===== src/rtl/dotprod_pkg.sv =====
// Shared definitions for the dot-product accumulator: FSM state codes and width helpers.
// Latency: n/a (constants and elaboration-time functions only).
// Backpressure: n/a.
package dotprod_pkg;

    // FSM state encoding
    localparam logic [1:0] ST_IDLE  = 2'd0;
    localparam logic [1:0] ST_ACCUM = 2'd1;
    localparam logic [1:0] ST_DRAIN = 2'd2;
    localparam logic [1:0] ST_DONE  = 2'd3;

    // Ceiling log2; clog2(1) = 0, clog2(4) = 2, clog2(5) = 3
    function automatic int clog2(input int value);
        int r;
        r = 0;
        for (int i = 0; i < 31; i++) begin
            if ((1 << i) < value) begin
                r = i + 1;
            end
        end
        return r;
    endfunction

    // Number of packed elements per input word
    function automatic int lanes(input int data_width, input int elem_width);
        return data_width / elem_width;
    endfunction

    // Full-precision width of one word's sum of lane products
    function automatic int lane_sum_width(input int data_width, input int elem_width);
        return 2 * elem_width + clog2(lanes(data_width, elem_width));
    endfunction

endpackage


===== src/rtl/lane_mac.sv =====
// Multiplies two packed words lane by lane and sums the products into one unsigned value.
// Latency: combinational, zero cycles.
// Backpressure: none; the caller decides when the sum is registered.
module lane_mac
    import dotprod_pkg::*;
#(
    parameter int DATA_WIDTH     = 32,
    parameter int ELEM_WIDTH     = 8,
    parameter int LANE_SUM_WIDTH = lane_sum_width(DATA_WIDTH, ELEM_WIDTH)
) (
    input  logic [DATA_WIDTH-1:0]     a_data,
    input  logic [DATA_WIDTH-1:0]     b_data,
    output logic [LANE_SUM_WIDTH-1:0] lane_sum
);

    localparam int LANES = lanes(DATA_WIDTH, ELEM_WIDTH);

    logic [LANE_SUM_WIDTH-1:0] sum;

    // Per-lane unsigned products summed at full width so no carry is lost;
    // synthesis is free to rebalance the chain into a tree.
    always_comb begin
        sum = '0;
        for (int k = 0; k < LANES; k++) begin
            sum = sum + LANE_SUM_WIDTH'(a_data[k*ELEM_WIDTH +: ELEM_WIDTH])
                      * LANE_SUM_WIDTH'(b_data[k*ELEM_WIDTH +: ELEM_WIDTH]);
        end
    end

    assign lane_sum = sum;

endmodule


===== src/rtl/dot_product_acc.sv =====
// Accumulates the lane-wise dot product of VEC_LEN packed word pairs and returns one scalar.
// Latency: result_valid is high in the 3rd cycle after the edge accepting the last beat.
// Backpressure: in_ready only in ACCUM; result is held stable until result_ready.
module dot_product_acc
    import dotprod_pkg::*;
#(
    parameter int DATA_WIDTH = 32,
    parameter int ELEM_WIDTH = 8,
    parameter int VEC_LEN    = 32,
    parameter int ACC_WIDTH  = 32
) (
    input  logic                  clk,
    input  logic                  rst_n,
    input  logic                  start,
    input  logic                  in_valid,
    output logic                  in_ready,
    input  logic [DATA_WIDTH-1:0] a_data,
    input  logic [DATA_WIDTH-1:0] b_data,
    output logic [ACC_WIDTH-1:0]  result,
    output logic                  result_valid,
    input  logic                  result_ready,
    output logic                  busy
);

    localparam int LSW   = lane_sum_width(DATA_WIDTH, ELEM_WIDTH);
    localparam int CNT_W = (VEC_LEN > 1) ? clog2(VEC_LEN) : 1;
    localparam logic [CNT_W-1:0] LAST_BEAT = CNT_W'(VEC_LEN - 1);

    logic [1:0]           state_q, state_d;
    logic [CNT_W-1:0]     beat_cnt_q, beat_cnt_d;
    logic [LSW-1:0]       lane_sum;
    logic [LSW-1:0]       s1_sum_q, s1_sum_d;
    logic                 s1_valid_q, s1_valid_d;
    logic [ACC_WIDTH-1:0] acc_q, acc_d;
    logic [ACC_WIDTH-1:0] result_q, result_d;
    logic                 result_valid_q, result_valid_d;
    logic                 beat;

    lane_mac #(
        .DATA_WIDTH     (DATA_WIDTH),
        .ELEM_WIDTH     (ELEM_WIDTH),
        .LANE_SUM_WIDTH (LSW)
    ) u_lane_mac (
        .a_data   (a_data),
        .b_data   (b_data),
        .lane_sum (lane_sum)
    );

    assign beat = in_valid && (state_q == ST_ACCUM);

    // Control FSM: beat counting, drain slot, result capture and output handshake
    always_comb begin
        state_d        = state_q;
        beat_cnt_d     = beat_cnt_q;
        result_d       = result_q;
        result_valid_d = result_valid_q;
        case (state_q)
            ST_IDLE: begin
                if (start) begin
                    state_d    = ST_ACCUM;
                    beat_cnt_d = '0;
                end
            end
            ST_ACCUM: begin
                if (beat) begin
                    beat_cnt_d = beat_cnt_q + CNT_W'(1);
                    if (beat_cnt_q == LAST_BEAT) begin
                        state_d = ST_DRAIN;
                    end
                end
            end
            ST_DRAIN: begin
                // the last stage-1 sum lands in acc at the end of this cycle
                state_d = ST_DONE;
            end
            ST_DONE: begin
                // first DONE cycle snapshots the settled accumulator
                if (!result_valid_q) begin
                    result_d       = acc_q;
                    result_valid_d = 1'b1;
                end else if (result_ready) begin
                    result_valid_d = 1'b0;
                    state_d        = ST_IDLE;
                end
            end
            default: begin
                state_d = ST_IDLE;
            end
        endcase
    end

    // Two-stage datapath: stage 1 registers a word's lane sum, stage 2 adds it into acc
    always_comb begin
        s1_valid_d = beat;
        s1_sum_d   = beat ? lane_sum : s1_sum_q;
        acc_d      = acc_q;
        if (s1_valid_q) begin
            // wraps modulo 2^ACC_WIDTH by construction
            acc_d = acc_q + ACC_WIDTH'(s1_sum_q);
        end
        if ((state_q == ST_IDLE) && start) begin
            acc_d = '0;
        end
    end

    // State and pipeline registers
    always_ff @(posedge clk or negedge rst_n) begin
        if (!rst_n) begin
            state_q        <= ST_IDLE;
            beat_cnt_q     <= '0;
            s1_sum_q       <= '0;
            s1_valid_q     <= 1'b0;
            acc_q          <= '0;
            result_q       <= '0;
            result_valid_q <= 1'b0;
        end else begin
            state_q        <= state_d;
            beat_cnt_q     <= beat_cnt_d;
            s1_sum_q       <= s1_sum_d;
            s1_valid_q     <= s1_valid_d;
            acc_q          <= acc_d;
            result_q       <= result_d;
            result_valid_q <= result_valid_d;
        end
    end

    assign in_ready     = (state_q == ST_ACCUM);
    assign busy         = (state_q != ST_IDLE);
    assign result       = result_q;
    assign result_valid = result_valid_q;

endmodule


===== config.mk =====
export PLATFORM = asap7
export DESIGN_NAME = dot_product_acc
export DESIGN_NICKNAME = d
export VERILOG_FILES = /design/src/rtl/dotprod_pkg.sv /design/src/rtl/lane_mac.sv /design/src/rtl/dot_product_acc.sv
export SDC_FILE = /design/constraint.sdc
export NUM_CORES = 1
export LEC_CHECK = 0
export BUFFER_PORTS_ARGS = -buffer_cell BUFx2_ASAP7_75t_R
export CAP_MARGIN = 20
export CORE_UTILIZATION = 50
export CORNER = WC
export DETAILED_ROUTE_END_ITERATION = 7
export HOLD_SLACK_MARGIN = 10.0
export PLACE_DENSITY = 0.7
export SYNTH_ARGS = -nofsm -noshare
export SYNTH_HDL_FRONTEND = slang
export SYNTH_SLANG_ARGS = --single-unit

===== constraint.sdc =====
# times in ps, capacitances in fF
create_clock -name clk -period 2440 [get_ports clk]
set_clock_uncertainty 5 [all_clocks]
set_input_delay 244 -clock clk [delete_from_list [all_inputs] [get_ports clk]]
set_output_delay 244 -clock clk [all_outputs]
set_load 0.5 [all_outputs]

* Word-level counts from Yosys, hierarchy flattened
Index checks and enable logic that the tools add are counted.
** Storage, ports and cells
- Output and inout port bits :: 35
- Register bits after elaboration :: 91
- Input port bits :: 69
** Cells by class
- Muxes and demuxes :: 13
- $add $sub $neg :: 5
- Reductions and logical operators :: 9
- Equal/unequal tests :: 9
- Multipliers :: 4
- Bitwise logic cells :: 1
** Operators by type and width (count)
- $mul 8x8->16 :: 4
- $mux 32 :: 2
- $add 18x16->18 :: 2
- $add 32x18->32 :: 1
- $add 16x16->17 :: 1
- $mux 2 :: 5
- $mux 5 :: 2
- $pmux 5 s2 :: 1
- $pmux 2 s4 :: 1
- $ne 2x2->1 const B :: 3
- $reduce_bool 2->1 :: 3
- $add 5x1->5 const B :: 1
- $eq 5x5->1 const B :: 1
- $reduce_and 5->1 :: 1
- $eq 2x2->1 const B :: 2
- $ne 2x1->1 const B :: 2
- $reduce_and 3->1 :: 1
- $eq 2x1->1 const B :: 1
- $logic_and 1x1->1 :: 2
- $logic_not 2->1 :: 1
- $mux 1 :: 2
- $reduce_and 2->1 :: 1
- $not 1->1 :: 1

* Depth between registers and ports, before layout
Gate-level depths: netlist of the first run.
- Word-level depth :: 4
- Gate-level depth with buffers :: 37
- Mapped depth without buffers :: 36

* By module
A second synthesis of the first run with hierarchy kept.
** Unflattened totals
- Cells, all modules :: 1892
- Area, all modules :: 221.266 µm²
** By module, submodules not included
- lane_mac :: times used 1, area an instance 132.940 µm², seq. area each 0.000 µm², cells an instance 1255
- dot_product_acc :: times used 1, area an instance 88.326 µm², seq. area each 34.496 µm², cells an instance 637

* Worst setup path before layout of the first run
OpenSTA, ideal clock, no wires.
- Kind :: input to register
- From :: input port b_data[8]
- To :: register s1_sum_q[16]
- Stages :: 36
- Path buffers :: 2
- Path slack :: 502.8 ps
- Library setup time :: 34.7 ps
- Arrival time :: 1897.4 ps
- Required time :: 2400.3 ps
- Cells stage by stage :: BUFx6f > BUFx2 > NAND2x1 > XNOR2x2 > FAx1 > XOR2x2 > FAx1 > INVx1 > FAx1 > INVx1 > FAx1 > INVx1 > FAx1 > INVx1 > FAx1 > INVx1 > FAx1 > XOR2x2 > XNOR2x2 > FAx1 > INVx1 > FAx1 > INVx1 > FAx1 > INVx1 > FAx1 > INVx1 > FAx1 > MAJx2 > MAJx2 > AO221x1 > OA31x2 > OA31x2 > XNOR2x2 > XNOR2x1 > AO21x1
** Between the ends
- Cells in the longest elaborated chain, start to end :: 4
** RTL lines
- start: declaration :: line dot_product_acc.sv:18 : input logic [DATA_WIDTH-1:0] b_data,
- $mul 8x8->16 :: line lane_mac.sv:26 : * LANE_SUM_WIDTH'(b_data[k*ELEM_WIDTH +: ELEM_WIDTH]);
- $add 16x16->17 :: line lane_mac.sv:25 : sum = sum + LANE_SUM_WIDTH'(a_data[k*ELEM_WIDTH +: ELEM_WIDTH])
- $add 18x16->18 (2 in series) :: line lane_mac.sv:25
- end signal: assignment :: line dot_product_acc.sv:119 : s1_sum_q <= s1_sum_d;
- end: declaration :: line dot_product_acc.sv:32 : logic [LSW-1:0] s1_sum_q, s1_sum_d;
Every way passes these cells.
A chain may end at the register's enable or synchronous reset.

* Worst setup path in the final report of the first run
Ends and elaborated chain as after synthesis.

==> flow_metrics.py, run 1 <==
metrics = {
    "status": {
        "status": "finished, final reports clean",
    },
    "timing": {
        "tns_ps": 0,
        "fin_crit_ps": 1928,
        "fin_crit_sh_pct": 79.01,
        "setup_viol": 0,
        "drv_slew": 0,
        "rsz0062_at_grt": "false",
        "setup_ws_ps": 512.3,
        "fmax_mhz": 518.7,
        "report.final.hold_viol_count": 0,
        "slew_headroom_pct": 20.27,
        "tightest_slew_ps": 255.1,
        "holdWs_ps": 77.63,
    },
    "worst_setup_path": {
        "crit_fanout": 20,
        "crit_start": "b_data[8]",
        "worstSetupEndpointType": "flop",
        "startpoint_type": "input pin",
        "slowest_stage": "FAx1",
        "path_class": "in2reg",
        "critPathMaxStageDelay_ps": 108,
        "cp_data_arrival_time_ps": 1989,
        "r2r_setup_slack_ps": 1339,
        "worstPathRequired_ps": 2501,
        "worst_r2r_startpoint": "s1_sum_q[0]",
        "crit_top_cell": "FAx1",
    },
    "route": {
        "drtIter0Drc": 310,
        "first_pass_iters": 5,
        "avgViaCountPerCell": 6.473,
        "wl_per_cell_um": 1.707,
        "ant_nets": 0,
        "vias": 12860,
        "drcViolationCount": 0,
        "wl_mm": 3.391,
    },
    "logic_synthesis": {
        "yosysWarnings": 1,
        "synthTopCellsByArea": "FAx1, DFFASRHQNx1, AND2x2",
        "synth-seq-cells": 91,
        "ys_seq_area_share_pct": 17.10,
        "synth_top_area_share_pct": 21.25,
        "yosysTopAreaCell": "FAx1",
        "syn_area_um2": 201.7,
        "synthCells": 1715,
        "yosysUniqueCellTypes": 41,
        "syn_avg_cell_area_um2": 0.1176,
    },
    "finish": {
        "layout_commonest_cell": "INVx1",
        "layout_common_cells": "INVx1, AND2x2, FAx1",
        "n_antenna_cell": 0,
        "fillerInstances": 2190,
        "area_growth_pct": 5.544,
        "final_layout_size_suffix_gt1_share_pct": 37.49,
        "nets": 2112,
    },
    "place": {
        "gp_congestion": 0.6035,
        "dp_hpwl_mm": 2.945,
        "io_buffers": 103,
        "place_ws_ps": 399.6,
    },
    "global_route": {
        "grt-ovfl-total": 0,
        "grt_usage_pct": 8.929,
        "first_global_vias": 12740,
        "grt_max_degree": 67,
        "grt_first_pass_wirelength_mm": 5.931,
    },
    "job": {
        "max_cap_violations": 0,
    },
    "clock_tree": {
        "htreeDepth": 3,
        "root_buffer": "BUFx4",
        "clk_latency_ps": 96,
        "numClockSinks": 91,
        "ctsHoldBuffers": 0,
        "cts_setup_buffers": 0,
        "tritoncts": "done",
        "cts.path.max_buffers": 2,
        "clk_pin_slew_worst_paths_ps": 42,
        "cts_buffers": 9,
        "cts_resized": 0,
    },
    "floorplanning": {
        "fp.dieH_um": 22.09,
        "die_w_um": 22.09,
        "core_um2": 400.3,
        "io_pins": 104,
        "row_count": 74,
        "start_util_pct": 50.39,
        "die_area_um2": 487.7,
    },
    "min_path": {
        "min_path_type": "reg2reg",
        "hold_path.startpoint": "result[28]",
    },
}
-- cell families after synthesis --
group	synth area share [%]
compound gates	9.382
buf+inv	12.40
xor+xnor	13.72
fa+ha+maj	24.31
flops	17.10
other cells	0.02168
simple gates	23.06
-- cell type report --
type / count / area, um^2 / share of cell area (%)
Multi-Input combinational cell: 1119 / 142.2 / 66.77
Sequential cell: 91 / 34.50 / 16.20
Clock inverter: 5 / 0.7582 / 0.3561
Tie cell: 91 / 3.980 / 1.870
Tap cell: 148 / 4.316 / 2.027
Inverter: 411 / 17.98 / 8.444
Timing Repair Buffer: 110 / 8.048 / 3.780
Clock buffer: 11 / 1.166 / 0.5479
-- critical path: cells and delay by family --
family / cells / cell delay (ps)
xor gates and xnor gates: 6 / 320
and+or+nand+nor: 1 / 41
buffers and inverters: 10 / 339
AOI/OAI and AO/OA: 4 / 172
adders and majority gates: 14 / 866
-- final timing paths --
kind	endpoint	depth (start not counted)
max	s1_sum_q[16]	35
min	result[28]	1
max reg2reg	acc_q[17]	21
min reg2reg	result[28]	1
max in group asynchronous	beat_cnt_q[4]	2
min in group asynchronous	result[4]	1
-- synth_stat cells --
library cell    n
XOR2x1          1
AND5x1          2
AOI22x1         1
OR4x1          12
AOI21x1        33
OR5x1           1
TIEHIx1         1
NAND3x1         2
NOR2x1         37
OA211x2        13
XNOR2x1         5
OR2x2          23
AO33x2          1
AO211x2         1
OAI21x1        17
OA22x2          5
AND3x1         71
FAx1          210
INVx1         411
BUFx2          87
XOR2x2         58
OA21x2         33
DFFASRHQNx1    91
BUFx3           3
OA221x2         2
OA31x2          3
AO21x1         46
XNOR2x2       108
AOI211x1        2
AND4x1         17
NAND2x1        60
OAI22x1         2
AND2x4          1
OR3x1          26
MAJx2          47
AO221x1         3
NOR3x1          2
AO32x1          4
BUFx6f          3
AO22x1          2
AND2x2        268
-- state kept, by name, summed over array words and instances (netlist names) --
name,count
s1_sum_q,18
state_q,2
acc_q,32
result_valid,1
beat_cnt_q,5
s1_valid_q,1
result,32
-- metrics by stage --
stage                     std cells  cell area [um^2]  utilization, %
after global routing           1986             212.9           53.19
final                          1986             212.9           53.19
after floorplan                1805             205.7               -
after global placement         1970             211.0           52.71
after detailed placement       1970             211.0           52.71
after CTS                      1986             212.9           53.19
-- routing by layer --
layer	track usage, %	routed length, um	vias up
M7	0	0	-
M2	21.81	1315	7473
M6	0	0	0
M5	1.215	56	0
M3	18.81	1784	516
M1	-	-	4798
M4	1.537	234	68
Power of run 1 is left out: the tool's default activity adds up to more than one toggle a clock period on the data nets, which glitch-free logic cannot reach.
==> run 2, diff against run 1 <==
ABC_AREA = 1   (was default)
clock period = 1944 ps   (was 2440 ps; I/O delays follow)
==> run 2 against run 1 <==
  * Sequential share of layout area barely moved
  * Setup slack worse by 370 ps
  * Non-clock buffer count is 3 lower
  * Core utilization grew 0.73 points
  * Worst hold slack lost 0.25 ps
  * Via count barely moved
  * First-iteration DRC count up 2.6%
  * Highest routed layer unchanged
  * Global-route usage is essentially flat
  * Flip-flop and latch count is the same
  * Critical endpoint unchanged
==> flow_metrics.py, run 2 <==
metrics = {
    "clock_tree": {
        "tritoncts": "done",
        "numClockSinks": 91,
        "cts.path.max_buffers": 2,
        "cts_buffers": 9,
        "cts_setup_buffers": 0,
        "ctsHoldBuffers": 0,
        "clk_pin_slew_worst_paths_ps": 37,
        "htreeDepth": 3,
        "root_buffer": "BUFx4",
        "cts_resized": 0,
        "clk_latency_ps": 95,
    },
    "worst_setup_path": {
        "path_delay_family": "adder cells",
        "cp_data_arrival_time_ps": 1851,
        "crit_fanout": 8,
        "worstSetupEndpointType": "flop",
        "slowest_stage": "FAx1",
        "r2r_setup_slack_ps": 851,
        "ff2ff_path_depth": 24,
        "path_class": "in2reg",
        "critPathMaxStageDelay_ps": 156,
        "startpoint_type": "input pin",
        "worstPathRequired_ps": 1997,
        "path_depth": 36,
        "critPathBufInv": 13,
    },
    "logic_synthesis": {
        "syn_area_um2": 200.9,
        "synthArstFlopShare_pct": 100.0,
        "yosysTopAreaCell": "FAx1",
        "syn_avg_cell_area_um2": 0.1123,
        "synth_top_area_share_pct": 21.34,
        "synthMostInstantiatedCell": "INVx1",
        "synthTopCellsByArea": "FAx1, DFFASRHQNx1, AND2x2",
        "yosysWarnings": 1,
        "ys.flop_type": "DFFASRHQNx1",
        "yosysUniqueCellTypes": 34,
        "synth-seq-cells": 91,
        "ys_seq_area_share_pct": 17.17,
        "synthCells": 1789,
        "synth_common_cells": "INVx1, AND2x2, FAx1, NOR2x1, XOR2x2",
    },
    "floorplanning": {
        "start_util_pct": 51.00,
        "die_w_um": 22.04,
        "row_count": 73,
        "core_um2": 393.8,
        "fp.dieH_um": 22.04,
        "io_pins": 104,
        "die_area_um2": 485.9,
    },
    "timing": {
        "tightest_slew_ps": 242.2,
        "drv_slew": 0,
        "setup_ws_ps": 145.6,
        "tns_ps": 0,
        "fin_crit_ps": 1798,
        "report.final.hold_viol_count": 0,
        "rsz0062_at_grt": "false",
        "fmax_mhz": 556.1,
        "slew_headroom_pct": 24.30,
        "fin_crit_sh_pct": 92.51,
        "setup_viol": 0,
    },
    "finish": {
        "layout_common_cells": "INVx1, AND2x2, FAx1",
        "area_growth_pct": 5.713,
        "final_layout_size_suffix_gt1_share_pct": 29.80,
        "nets": 2190,
        "layout_commonest_cell": "INVx1",
        "utilization_pct": 53.92,
        "n_antenna_cell": 0,
    },
    "global_route": {
        "grt_first_pass_wirelength_mm": 5.853,
        "grt_max_degree": 69,
        "first_global_vias": 12720,
        "grt-ovfl-total": 0,
        "grt_usage_pct": 8.893,
    },
    "min_path": {
        "holdPathStages": 1,
        "min_path_type": "reg2reg",
    },
    "place": {
        "place_ws_ps": 33.81,
        "gp_congestion": 0.5739,
        "io_buffers": 103,
        "dp_hpwl_mm": 3.018,
    },
    "route": {
        "ant_nets": 0,
        "vias": 12850,
        "drtIter0Drc": 318,
        "first_pass_iters": 4,
        "drcViolationCount": 0,
        "wl_mm": 3.361,
        "wl_per_cell_um": 1.630,
        "avgViaCountPerCell": 6.232,
    },
    "status": {
        "status": "finished, final reports clean",
    },
    "job": {
        "max_cap_violations": 0,
    },
}
## run 2: cell types whose count changed after synthesis, sizes merged, moves of 16 or more
cell | previous run | this run
NAND2 | 60 | 100
INV | 411 | 491
MAJ | 47 | 4
XNOR2 | 113 | 19
OR3 | 26 | 9
XOR2 | 59 | 127
AND3 | 71 | 26
OAI21 | 17 | 34
OR2 | 23 | 7
NOR2 | 37 | 129
AND4 | 17 | 1
AO21 | 46 | 77
## run 2: final timing paths
path / start / endpoint
setup / recovery: a_data[9] / s1_sum_q[16]
hold / removal: acc_q[28] / acc_q[28]
setup reg to reg: s1_sum_q[0] / acc_q[24]
hold reg to reg: acc_q[28] / acc_q[28]
max in group asynchronous: rst_n / s1_sum_q[7]
min in group asynchronous: rst_n / result[31]
## run 2: logic make-up (layout without fill, tap and decap cells)
logic type,count (synthesis),in the layout,share of synthesized area (%)
buffers and inverters,577,614,13.92
AND/OR/NAND/NOR,542,542,24.00
AO/OA/AOI/OAI,218,218,11.59
adder cells (fa/ha/maj),214,214,21.60
XOR/XNOR,146,146,11.69
flip-flops,91,91,17.17
other,1,91,0.02178
## run 2: area by class of cell
cell class                      count  area, um^2
Fill cell                        2220       181.5
Multi-Input combinational cell   1120       138.4
Sequential cell                    91       34.50
Inverter                          491       21.48
Timing Repair Buffer              107       7.844
Tap cell                          146       4.257
Tie cell                           91       3.980
Clock buffer                       14       1.750
Clock inverter                      2      0.1750
## run 2: metal layers
metal  wire length [um]  vias to the layer above  global-route usage [%]
M1                    -                     4857                       -
M2                 1243                     7338                   21.60
M3                 1761                      600                   18.93
M4                  298                       55                   1.268
M5                   58                        0                   1.276
M6                    0                        0                       0
M7                    0                        -                       0
## run 2: per-stage QoR
step           hold WS (ps)  std cells  instance area, um^2
6_report              77.37       2062                212.3
5_1_grt               80.97       2062                212.3
3_5_place_dp          78.71       2046                210.4
4_1_cts               77.94       2062                212.3
2_1_floorplan         75.15       1879                204.8
3_3_place_gp          78.42       2046                210.4
Power of run 2 is left out for the same reason.
==> run 3, diff against run 2 <==
CAP_MARGIN = default   (was 20)
clock period = 2190 ps   (was 1944 ps; I/O delays follow)
==> run 3 against run 2 <==
  * Cell area barely moved
  * Count of clock-buffer cells in the layout did not move
  * Worst hold slack improved by 0.90 ps
  * Setup slack improved by 200 ps
  * Critical endpoint unchanged
  * Largest cell class unchanged
  * Highest routed layer unchanged
==> flow_metrics.py, run 3 (synthesis results as in run 2) <==
metrics = {
    "status": {
        "status": "finished, final reports clean",
    },
    "worst_setup_path": {
        "endpoint": "s1_sum_q[16]",
        "r2r-end": "acc_q[26]",
        "worstPathRequired_ps": 2244,
        "cp_data_arrival_time_ps": 1895,
        "crit_fanout": 8,
        "slowest_stage": "FAx1",
        "r2r_setup_slack_ps": 1090,
        "worst_r2r_startpoint": "acc_q[0]",
        "critPathMaxStageDelay_ps": 154,
        "worstSetupEndpointType": "flop",
        "ff2ff_path_depth": 24,
        "path_class": "in2reg",
        "startpoint_type": "input pin",
        "crit_start": "a_data[9]",
    },
    "timing": {
        "fmax_mhz": 543.0,
        "slew_headroom_pct": 29.76,
        "setup_viol": 0,
        "rsz0062_at_grt": "false",
        "drv_slew": 0,
        "fin_crit_sh_pct": 84.09,
        "setup_ws_ps": 348.5,
        "holdWs_ps": 78.27,
        "tightest_slew_ps": 224.8,
        "fin_crit_ps": 1842,
        "tns_ps": 0,
        "report.final.hold_viol_count": 0,
    },
    "place": {
        "dp_hpwl_mm": 2.990,
        "place_ws_ps": 238.6,
        "gp_congestion": 0.5689,
        "io_buffers": 103,
    },
    "clock_tree": {
        "htreeDepth": 3,
        "ctsHoldBuffers": 0,
        "clk_latency_ps": 95,
        "cts_resized": 0,
        "root_buffer": "BUFx4",
        "cts.path.max_buffers": 2,
        "numClockSinks": 91,
        "cts_setup_buffers": 0,
        "cts_buffers": 9,
        "tritoncts": "done",
        "clk_pin_slew_worst_paths_ps": 39,
    },
    "floorplanning": {
        "io_pins": 104,
        "start_util_pct": 51.00,
        "core_um2": 393.8,
        "die_area_um2": 485.9,
        "die_w_um": 22.04,
        "fp.dieH_um": 22.04,
        "row_count": 73,
    },
    "global_route": {
        "grt_first_pass_wirelength_mm": 5.847,
        "grt_max_degree": 56,
        "grt-ovfl-total": 0,
        "grt_usage_pct": 8.873,
        "first_global_vias": 12760,
    },
    "finish": {
        "nets": 2189,
        "area_growth_pct": 5.669,
        "seqCellArea_um2": 34.50,
        "layout_commonest_cell": "INVx1",
        "final_layout_size_suffix_gt1_share_pct": 29.77,
        "fillerInstances": 2220,
        "layout_common_cells": "INVx1, AND2x2, FAx1",
        "n_antenna_cell": 0,
        "multi_input_area_um2": 138.4,
        "utilization_pct": 53.89,
    },
    "job": {
        "max_cap_violations": 0,
    },
    "route": {
        "wl_mm": 3.334,
        "ant_nets": 0,
        "vias": 12780,
        "first_pass_iters": 4,
        "drtIter0Drc": 265,
        "drcViolationCount": 0,
        "avgViaCountPerCell": 6.201,
        "wl_per_cell_um": 1.618,
    },
    "min_path": {
        "hold_path.startpoint": "acc_q[26]",
        "min_path_type": "reg2reg",
    },
}
## run 3: worst max-delay path, delay by kind of cell
kind / cells / cell delay (ps)
xor+xnor: 1 / 50
simple gates: 3 / 92
compound gates: 7 / 243
buf+inv: 13 / 414
fa+ha+maj: 12 / 873
## run 3: metrics by stage
stage	instances	instance area, um^2
2_1_floorplan	1879	204.8
5_1_grt	2061	212.2
3_3_place_gp	2045	210.3
6_report	2061	212.2
3_5_place_dp	2045	210.3
4_1_cts	2061	212.2
## run 3: area by class of cell
class | instances | area share [%]
repair buffers | 106 | 3.661
flip-flops and latches | 91 | 16.25
inverters | 491 | 10.12
well taps | 146 | 2.006
multi-input cells | 1120 | 65.19
tie cells | 91 | 1.875
clock buffers | 14 | 0.8106
clock inverters | 2 | 0.08930
## run 3: per-layer routing
metal	GRT usage, %	wire, um	vias to the layer above
M1	-	-	4859
M2	21.02	1239	7302
M3	19.30	1773	572
M4	1.413	276	48
M5	1.151	44	0
M6	0	0	0
M7	0	0	-
## run 3: worst min-delay path by stage
stage	endpoint	slack, ps	depth (start not counted)
2_1_floorplan	beat_cnt_q[4]	75	1
3_3_place_gp	beat_cnt_q[4]	78	1
3_5_place_dp	acc_q[28]	80	1
4_1_cts	acc_q[28]	79	1
5_1_grt	acc_q[26]	82	1
6_report	acc_q[26]	78	1
Power of run 3 is left out for the same reason.
